## src/rtl/rca_pkg.sv

```systemverilog
// Shared constants for the ripple-carry adder slice.
package rca_pkg;

   localparam int unsigned RCA_WIDTH = 16;

endpackage : rca_pkg

```

## src/rtl/full_adder.sv

```systemverilog
// One-bit full adder cell; purely combinational, chained by rca_16bit.
module full_adder (
   input  logic a,
   input  logic b,
   input  logic cin,
   output logic s,
   output logic cout
);

   assign s    = a ^ b ^ cin;
   assign cout = (a & b) | (a & cin) | (b & cin);

endmodule : full_adder

```

## src/rtl/rca_16bit.sv

```systemverilog
// Ripple-carry adder built from full_adder cells, with registered sum and carry out.
module rca_16bit
   import rca_pkg::*;
#(
   parameter int unsigned WIDTH = RCA_WIDTH
) (
   input  logic             clk,
   input  logic             rst,
   input  logic [WIDTH-1:0] in1,
   input  logic [WIDTH-1:0] in2,
   input  logic             cin,
   output logic [WIDTH-1:0] sum,
   output logic             cout
);

   logic [WIDTH:0]   carry;
   logic [WIDTH-1:0] sum_d;
   logic             cout_d;
   logic [WIDTH-1:0] sum_q;
   logic             cout_q;

   assign carry[0] = cin;

   // Each cell takes its carry from the cell below; no lookahead.
   for (genvar gi = 0; gi < int'(WIDTH); gi++) begin : g_bit
      full_adder u_fa (
         .a    (in1[gi]),
         .b    (in2[gi]),
         .cin  (carry[gi]),
         .s    (sum_d[gi]),
         .cout (carry[gi+1])
      );
   end

   assign cout_d = carry[WIDTH];

   always_ff @(posedge clk or posedge rst) begin
      if (rst) begin
         sum_q  <= '0;
         cout_q <= 1'b0;
      end else begin
         sum_q  <= sum_d;
         cout_q <= cout_d;
      end
   end

   assign sum  = sum_q;
   assign cout = cout_q;

endmodule : rca_16bit

```

## config.mk

```make
export PLATFORM = ihp-sg13g2
export DESIGN_NAME = rca_16bit
export DESIGN_NICKNAME = d
export VERILOG_FILES = /design/src/rtl/rca_pkg.sv /design/src/rtl/full_adder.sv /design/src/rtl/rca_16bit.sv
export SDC_FILE = /design/constraint.sdc
export NUM_CORES = 1
export LEC_CHECK = 0
export BUFFER_PORTS_ARGS = -buffer_cell sg13g2_buf_2
export CORE_MARGIN = 20
export CORE_UTILIZATION = 49
export DETAILED_ROUTE_END_ITERATION = 10
export PLACE_DENSITY_LB_ADDON = 0.3
export SYNTH_ARGS = -nofsm -noshare
export SYNTH_HDL_FRONTEND = slang
export SYNTH_SLANG_ARGS = --single-unit
```

## constraint.sdc

```tcl
create_clock -name clk -period 3.2 [get_ports clk]
set_input_delay 0.48 -clock clk [delete_from_list [all_inputs] [get_ports clk]]
set_output_delay 0.48 -clock clk [all_outputs]
set_load 0.01 [all_outputs]
```

# == Word-level counts from Yosys, hierarchy flattened ==
# Index checks and enable logic that the tools add are counted.
# word_totals
wordCells,114
output_inout_bits,17
register_bits,17
mem_count,0
latchBits,0
romBits,0
input_bits,35
ramBits,0
# op_classes
div_mod_pow,0
reduce_logical,0
eq_ne,0
n_shift,0
multipliers,0
magnitude_cmp,0
muxes,0
add_sub_neg,0
bitwise,112
# ops
op,n
AND 1 bit,48
OR 1 bit,32
bitwise XOR 1 bit,32

# == Logic depth before layout (Yosys ltp) ==
# Gate-level depths: netlist of the first run.
# logic_depth
word_depth,48
ltp_mapped,9
depth_no_buf,9

# == Modules after synthesis ==
# A second synthesis of the first run with hierarchy kept.
# hier_totals
hier_cells,98
area_unflattened_um2,1681.9
# modules_own_cells
module,instances,cells_per_inst,area_each_um2
full_adder,16,5,52.6
rca_16bit,1,18,840.1

# == Worst setup path after synthesis of the first run ==
# OpenSTA, ideal clock, no wires.
# synth_timing
kind,input port to flip-flop
startpoint,in in2[4]
endpoint,reg sum_q[15] (netlist: sum[15])
stages,9
path_slack_ps,1510
arrival_ps,1562
setup_time_ps,129
path_cell_list,or2_1 > a21oi_2 > a221oi_1 > a221oi_1 > a21oi_1 > o21ai_1 > a21oi_1 > o21ai_1 > xnor2_1
# synth_between
elab_chain_len,34
# synth_lines
element,line_no,source
from (decl),rca_16bit.sv:10,"input logic [WIDTH-1:0] in2,"
AND 1 bit,full_adder.sv:11,assign cout = (a & b) | (a & cin) | (b & cin);
OR 1 bit,full_adder.sv:11,
OR 1 bit (*),full_adder.sv:11,
AND 1 bit,full_adder.sv:11,
OR 1 bit,full_adder.sv:11,
OR 1 bit (*),full_adder.sv:11,
AND 1 bit,full_adder.sv:11,
OR 1 bit,full_adder.sv:11,
(+19 left out),--,
AND 1 bit,full_adder.sv:11,
OR 1 bit,full_adder.sv:11,
OR 1 bit (*),full_adder.sv:11,
AND 1 bit,full_adder.sv:11,
OR 1 bit,full_adder.sv:11,
OR 1 bit (*),full_adder.sv:11,
bitwise XOR 1 bit (*),full_adder.sv:10,assign s = a ^ b ^ cin;
via g_bit[15].u_fa.s,full_adder.sv:6,"output logic s,"
to (signal assigned),rca_16bit.sv:42,sum_q <= sum_d;
to (decl),rca_16bit.sv:19,logic [WIDTH-1:0] sum_q;
# Mark *: on every way through the listed nets, which the timed path passes. The rest lies on a longest branch.

# == Worst setup path after layout of the first run ==
# layout_timing
startpoint,in in1[5]
endpoint,reg sum_q[15] (netlist: sum[15])
# layout_between
elab_chain_len,31
# layout_lines
element,line_no,source
from (decl),rca_16bit.sv:9,"input logic [WIDTH-1:0] in1,"
AND 1 bit,full_adder.sv:11,
OR 1 bit (*) (2 in a row),full_adder.sv:11,
AND 1 bit,full_adder.sv:11,
OR 1 bit,full_adder.sv:11,
OR 1 bit (*),full_adder.sv:11,
AND 1 bit,full_adder.sv:11,
OR 1 bit,full_adder.sv:11,
OR 1 bit (*),full_adder.sv:11,
(+15 left out),--,
AND 1 bit,full_adder.sv:11,
OR 1 bit,full_adder.sv:11,
OR 1 bit (*),full_adder.sv:11,
AND 1 bit,full_adder.sv:11,
OR 1 bit,full_adder.sv:11,
OR 1 bit (*),full_adder.sv:11,
bitwise XOR 1 bit (*),full_adder.sv:10,
via g_bit[15].u_fa.s,full_adder.sv:6,
# Marks and branches as above.

==> results of run 1 <==
[sequential cells by signal, indices dropped and copies added, names as in the netlist]
register / cells
sum: 16
cout: 1
[routing by layer]
| metal | global-route usage | routed length (um) | up-vias |
|---|---|---|---|
| Metal5 | 0 | 0 | - |
| Metal2 | 0.151 | 2570 | 553 |
| Metal3 | 0.0897 | 2150 | 9 |
| Metal4 | 0 | 46 | 0 |
| Metal1 | - | - | 675 |
[cell families after synthesis]
kind of cell,after synthesis,synth area share
buf+inv,7,0.0166
xor+xnor,32,0.202
compound gates,47,0.217
simple gates,54,0.201
flops,17,0.363
[final cells by class]
class	count	area [um2]	area share
multi-input cells	133	1420	0.503
flip-flops and latches	17	833	0.294
repair buffers	53	477	0.168
clock buffers	5	45.4	0.0160
inverters	7	38.1	0.0134
clock inverters	3	16.3	0.00576
[path summary, 6_finish.rpt]
check | from | end | slack (ns) | depth (start not counted)
worst max-delay path | in1[5] | sum[15] | 1.39 | 10
worst min-delay path | in1[0] | sum[0] | 0.47 | 2
max in group asynchronous | rst | sum[11] | 2.12 | 4
min in group asynchronous | rst | sum[3] | 0.58 | 2
[power by group]
part | total, mW | switching [mW] | internal, mW
Sequential | 0.344 | 0.00574 | 0.338
Clock | 0.0800 | 0.0461 | 0.0338
Combinational | 0.155 | 0.0813 | 0.0734
Total | 0.578 | 0.133 | 0.445
[cells in the final DEF, fill, tap and decap left out, drive strengths merged]
| cell | n |
|---|---|
| buf | 58 |
| xnor2 | 25 |
| nor2 | 18 |
| dfrbpq | 17 |
| a21oi | 16 |
| o21ai | 14 |
| nand2 | 12 |
| inv | 10 |
| a21o | 9 |
| xor2 | 7 |
| or2 | 4 |
| nand3 | 4 |
| a22oi | 4 |
| a221oi | 4 |
| nand2b | 3 |
| and2 | 3 |
| nor2b | 2 |
| and3 | 2 |
| nand4 | 2 |
| nor3 | 2 |
| or4 | 1 |
| or3 | 1 |
[per-stage QoR]
stage	power [mW]	area [um2]
2_1_floorplan	0.428	2300
3_3_place_gp	0.498	2770
3_5_place_dp	0.503	2770
4_1_cts	0.585	2830
5_1_grt	0.610	2830
6_report	0.578	2830
==> flow_metrics.py, run 1 <==
metrics = {
    "outcome": {
        "status": "finished, final reports clean",
    },
    "clock_tree": {
        "cts_resized": 0,
        "cts_root_buf": "buf_2",
        "clock_path_buffers": 2,
        "clk_pin_slew_ns": 0.05,
        "cts_made_buffers": 5,
        "cts_tree": "built",
        "h-tree-depth": 2,
        "cts_hold_buf": 0,
        "cts.sinks": 17,
        "postCtsSetupRepairBufs": 0,
    },
    "yosys": {
        "synth_top_area_share": 0.363,
        "synthTopCellsByCount": "25 x xnor2_1, 17 x dfrbpq_1, 17 x nor2_1",
        "synth_cells": 157,
        "avgSynthCellArea_um2": 14.6,
        "synth_seq_cells": 17,
        "yosysWarningCount": 1,
        "synthFlopType": "dfrbpq_1",
        "yosys.area.top_type": "dfrbpq_1",
        "synth_area_leaders": "dfrbpq_1 36%, xnor2_1 16%, a21oi_1 5.5%",
        "syn_area_mm2": 0.00230,
        "synth.distinct_cells": 24,
        "syn_nets": 192,
        "yosysSeqAreaShare": 0.363,
        "synth_most_common_cell": "xnor2_1",
    },
    "place": {
        "dp_slack_ns": 1.26,
        "gp_congestion": 0.569,
        "port-buffer-count": 51,
        "post-place-cells": 210,
        "post-dp-hpwl_um": 4030,
    },
    "worst_setup_path": {
        "crit_path_top_delay_cell": "a221oi_1",
        "cp-start-kind": "input port",
        "path_cells": "buf_2, or2_1, a21oi_2, a221oi_1, a221oi_1, a21oi_1, o21ai_1, a21oi_1, o21ai_1, xnor2_1",
        "critPathTopFamily": "compound AO/OA/AOI/OAI gates",
        "cp.required_ns": 3.25,
        "crit_buf_inv": 1,
        "arrival_ns": 1.86,
        "slowest_delay_ns": 0.25,
        "criticalPathCategory": "in2reg",
        "cp_max_fo": 8,
        "end_kind": "flip-flop",
    },
    "timing": {
        "period_needed_ns": 1.81,
        "slew_headroom": 0.893,
        "drv_slew": 0,
        "holdWs_ns": 0.470,
        "fin_crit_sh": 0.566,
        "finalSetupTns_ns": 0,
        "tightest_slew_ns": 0.269,
        "rsz0062_at_grt": "no",
        "setup_viol": 0,
        "fin_ws_ns": 1.39,
        "hold_violations": 0,
        "drv_fanout": 0,
        "fmax_mhz": 552,
    },
    "floorplanning": {
        "row_count": 17,
        "die_h_um": 108,
        "dieArea_mm2": 0.0118,
        "die_x_um": 108,
        "tap_cells": 0,
        "io-pin-count": 52,
        "core_area_mm2": 0.00438,
        "start_util": 0.524,
    },
    "pwr": {
        "powerDensity_mw_per_mm2": 204,
        "leakage_nw": 114,
        "ir_drop_mv": 0.661,
    },
    "layout": {
        "finalCoreUtilization": 0.647,
        "stdcell_count": 218,
        "area_growth_pct": 23.5,
        "nNetsFinal": 252,
        "drive_above_1_share": 0.275,
        "fillers": 224,
        "diodes": 0,
    },
    "global_route": {
        "grt_pass1_vias": 1257,
        "track_usage": 0.0582,
        "antenna_found_initial": 0,
        "overflow": 0,
        "grt_max_degree": 9,
        "grt_pass1_wl_um": 7700,
    },
    "detailed_routing": {
        "dr.pass1.iters": 4,
        "drc": 0,
        "routed_via_density": 5.67,
        "ant_nets": 0,
        "drt_iter0_markers": 62,
        "routed_wl_um": 4770,
        "num_vias": 1237,
        "wire_per_inst_um": 21.9,
    },
    "flow_run": {
        "maxCapViolations": 0,
    },
    "min_path": {
        "hold_class": "in2reg",
    },
}
No activity file was read; power rests on OpenSTA's default activity.
==> inputs of run 2 (changes only) <==
==> constraint.sdc (replaced) <==
create_clock -name clk -period 1.7 [get_ports clk]
set_input_delay 0.255 -clock clk [delete_from_list [all_inputs] [get_ports clk]]
set_output_delay 0.255 -clock clk [all_outputs]
set_load 0.01 [all_outputs]
==> run 2 against run 1 <==
Effect of this change: wire length increased by 1.8%; combinational power increased by 90%; hold slack got worse by 0.23 ns; global-route usage about the same; worst setup slack got worse by 1.2 ns; non-clock buffer count increased by 3; sequential power increased by 88%; critical path type unchanged; largest power group unchanged.
==> flow_metrics.py, run 2 (synthesized netlist as in run 1, its figures left out) <==
metrics = {
    "outcome": {
        "status": "finished, final reports clean",
    },
    "detailed_routing": {
        "num_vias": 1252,
        "wl_metal2_um": 2620,
        "ant_nets": 0,
        "drt_iter0_markers": 72,
        "drc": 0,
        "metal4_length_um": 85,
        "routed_wl_um": 4860,
        "routed_via_density": 5.67,
        "dr.pass1.iters": 4,
        "wl_metal3_um": 2150,
        "wire_per_inst_um": 22.0,
    },
    "flow_run": {
        "maxCapViolations": 0,
    },
    "global_route": {
        "track_usage": 0.0581,
        "overflow": 0,
        "grt_pass1_wl_um": 7800,
        "grt_max_degree": 9,
        "antenna_found_initial": 0,
        "grt_pass1_vias": 1307,
    },
    "clock_tree": {
        "cts_resized": 0,
        "cts_made_buffers": 5,
        "h-tree-depth": 2,
        "cts_tree": "built",
        "cts_root_buf": "buf_2",
        "clock_path_buffers": 2,
        "cts.sinks": 17,
        "postCtsSetupRepairBufs": 0,
        "clk_pin_slew_ns": 0.05,
        "cts_hold_buf": 0,
    },
    "place": {
        "gp_congestion": 0.573,
        "port-buffer-count": 51,
        "post-dp-hpwl_um": 4150,
        "dp_slack_ns": 0.0268,
    },
    "layout": {
        "fillers": 247,
        "diodes": 0,
        "area_growth_pct": 24.4,
        "multi_input_area_mm2": 0.00142,
        "regArea_um2": 833,
        "nNetsFinal": 255,
        "layout_common_cells": "56 x buf_2, 25 x xnor2_1, 17 x nor2_1, 17 x dfrbpq_1",
        "mostFrequentLayoutCell": "buf_2",
        "finalCoreUtilization": 0.652,
        "largest_reg_flops": 16,
        "drive_above_1_share": 0.271,
    },
    "worst_setup_path": {
        "end_kind": "flip-flop",
        "path_cells": "buf_2, a22oi_1, and3_1, a221oi_1, a221oi_1, a21oi_1, o21ai_1, a21oi_1, o21ai_1, xnor2_1",
        "critPathLaunch": "in2[2]",
        "critPathCapture": "sum[15]",
        "slowest_delay_ns": 0.23,
        "cp-start-kind": "input port",
        "cp.required_ns": 1.75,
        "criticalPathCategory": "in2reg",
        "cp_max_fo": 6,
        "crit_path_top_delay_cell": "a221oi_1",
        "arrival_ns": 1.56,
    },
    "floorplanning": {
        "start_util": 0.524,
        "io-pin-count": 52,
        "row_count": 17,
        "tap_cells": 0,
        "dieArea_mm2": 0.0118,
        "core_area_mm2": 0.00438,
        "die_h_um": 108,
        "die_x_um": 108,
    },
    "pwr": {
        "power_frac_seq": 0.592,
        "cellInternalPower_mw": 0.840,
        "p_sw_mw": 0.254,
        "powerDensity_mw_per_mm2": 383,
        "p_clk_frac": 0.139,
        "p_comb_frac": 0.269,
        "sw_frac_of_total": 0.232,
        "design_power_total_mw": 1.09,
        "leakage_nw": 108,
        "ir_drop_mv": 1.28,
    },
    "timing": {
        "fin_crit_sh": 0.887,
        "drv_slew": 0,
        "hold_violations": 0,
        "finalSetupTns_ns": 0,
        "rsz0062_at_grt": "no",
        "slew_headroom": 0.910,
        "fmax_mhz": 664,
        "drv_fanout": 0,
        "setup_viol": 0,
        "fin_ws_ns": 0.193,
        "tightest_slew_ns": 0.224,
        "period_needed_ns": 1.51,
    },
    "min_path": {
        "hold_class": "in2reg",
    },
}
-- run 2: changes by cell type in the layout (fill, tap and decap cells not counted), sizes merged --
cell  previous run  this run
buf             58        61
-- run 2: how the worst min path moves through the flow --
stage | start | end | slack (ns) | cells after the start
2_1_floorplan | in1[0] | sum[0] | 0.34 | 1
3_3_place_gp | in1[0] | sum[0] | 0.42 | 2
3_5_place_dp | in1[0] | sum[0] | 0.44 | 2
4_1_cts | in1[0] | sum[0] | 0.24 | 2
5_1_grt | in1[0] | sum[0] | 0.22 | 2
6_report | in1[0] | sum[0] | 0.24 | 2
-- run 2: critical path: cells and delay by family --
| family | cells | cell delay [ns] |
|---|---|---|
| buffers and inverters | 1 | 0.09 |
| AOI/OAI and AO/OA | 7 | 0.94 |
| and+or+nand+nor | 1 | 0.15 |
| xor gates and xnor gates | 1 | 0.12 |
-- run 2: through the flow --
stage | hold slack, ns | instance area, um2 | cells
after floorplan | 0.339 | 2300 | 157
after global placement | 0.421 | 2790 | 213
after detailed placement | 0.439 | 2790 | 213
after CTS | 0.240 | 2860 | 221
after global routing | 0.223 | 2860 | 221
final | 0.244 | 2860 | 221
-- run 2: cell type report --
cell class                      count  share of cell area
Sequential cell                    17               0.292
Timing Repair Buffer               56               0.175
Inverter                            7              0.0133
Clock inverter                      3             0.00572
Multi-Input combinational cell    133               0.499
Clock buffer                        5              0.0159
-- run 2: per-layer routing --
layer	GRT usage	vias up	share of wire
Metal1	-	684	-
Metal2	0.148	552	0.54
Metal3	0.0915	16	0.44
Metal4	0	0	0.018
Metal5	0	-	0
-- run 2: power by group through the flow --
stage,sequential [mW],combinational [mW],clock (mW)
after floorplan,0.674,0.132,0
after global placement,0.654,0.287,0
after detailed placement,0.654,0.297,0
after CTS,0.647,0.298,0.159
after global routing,0.650,0.324,0.182
final,0.647,0.294,0.153
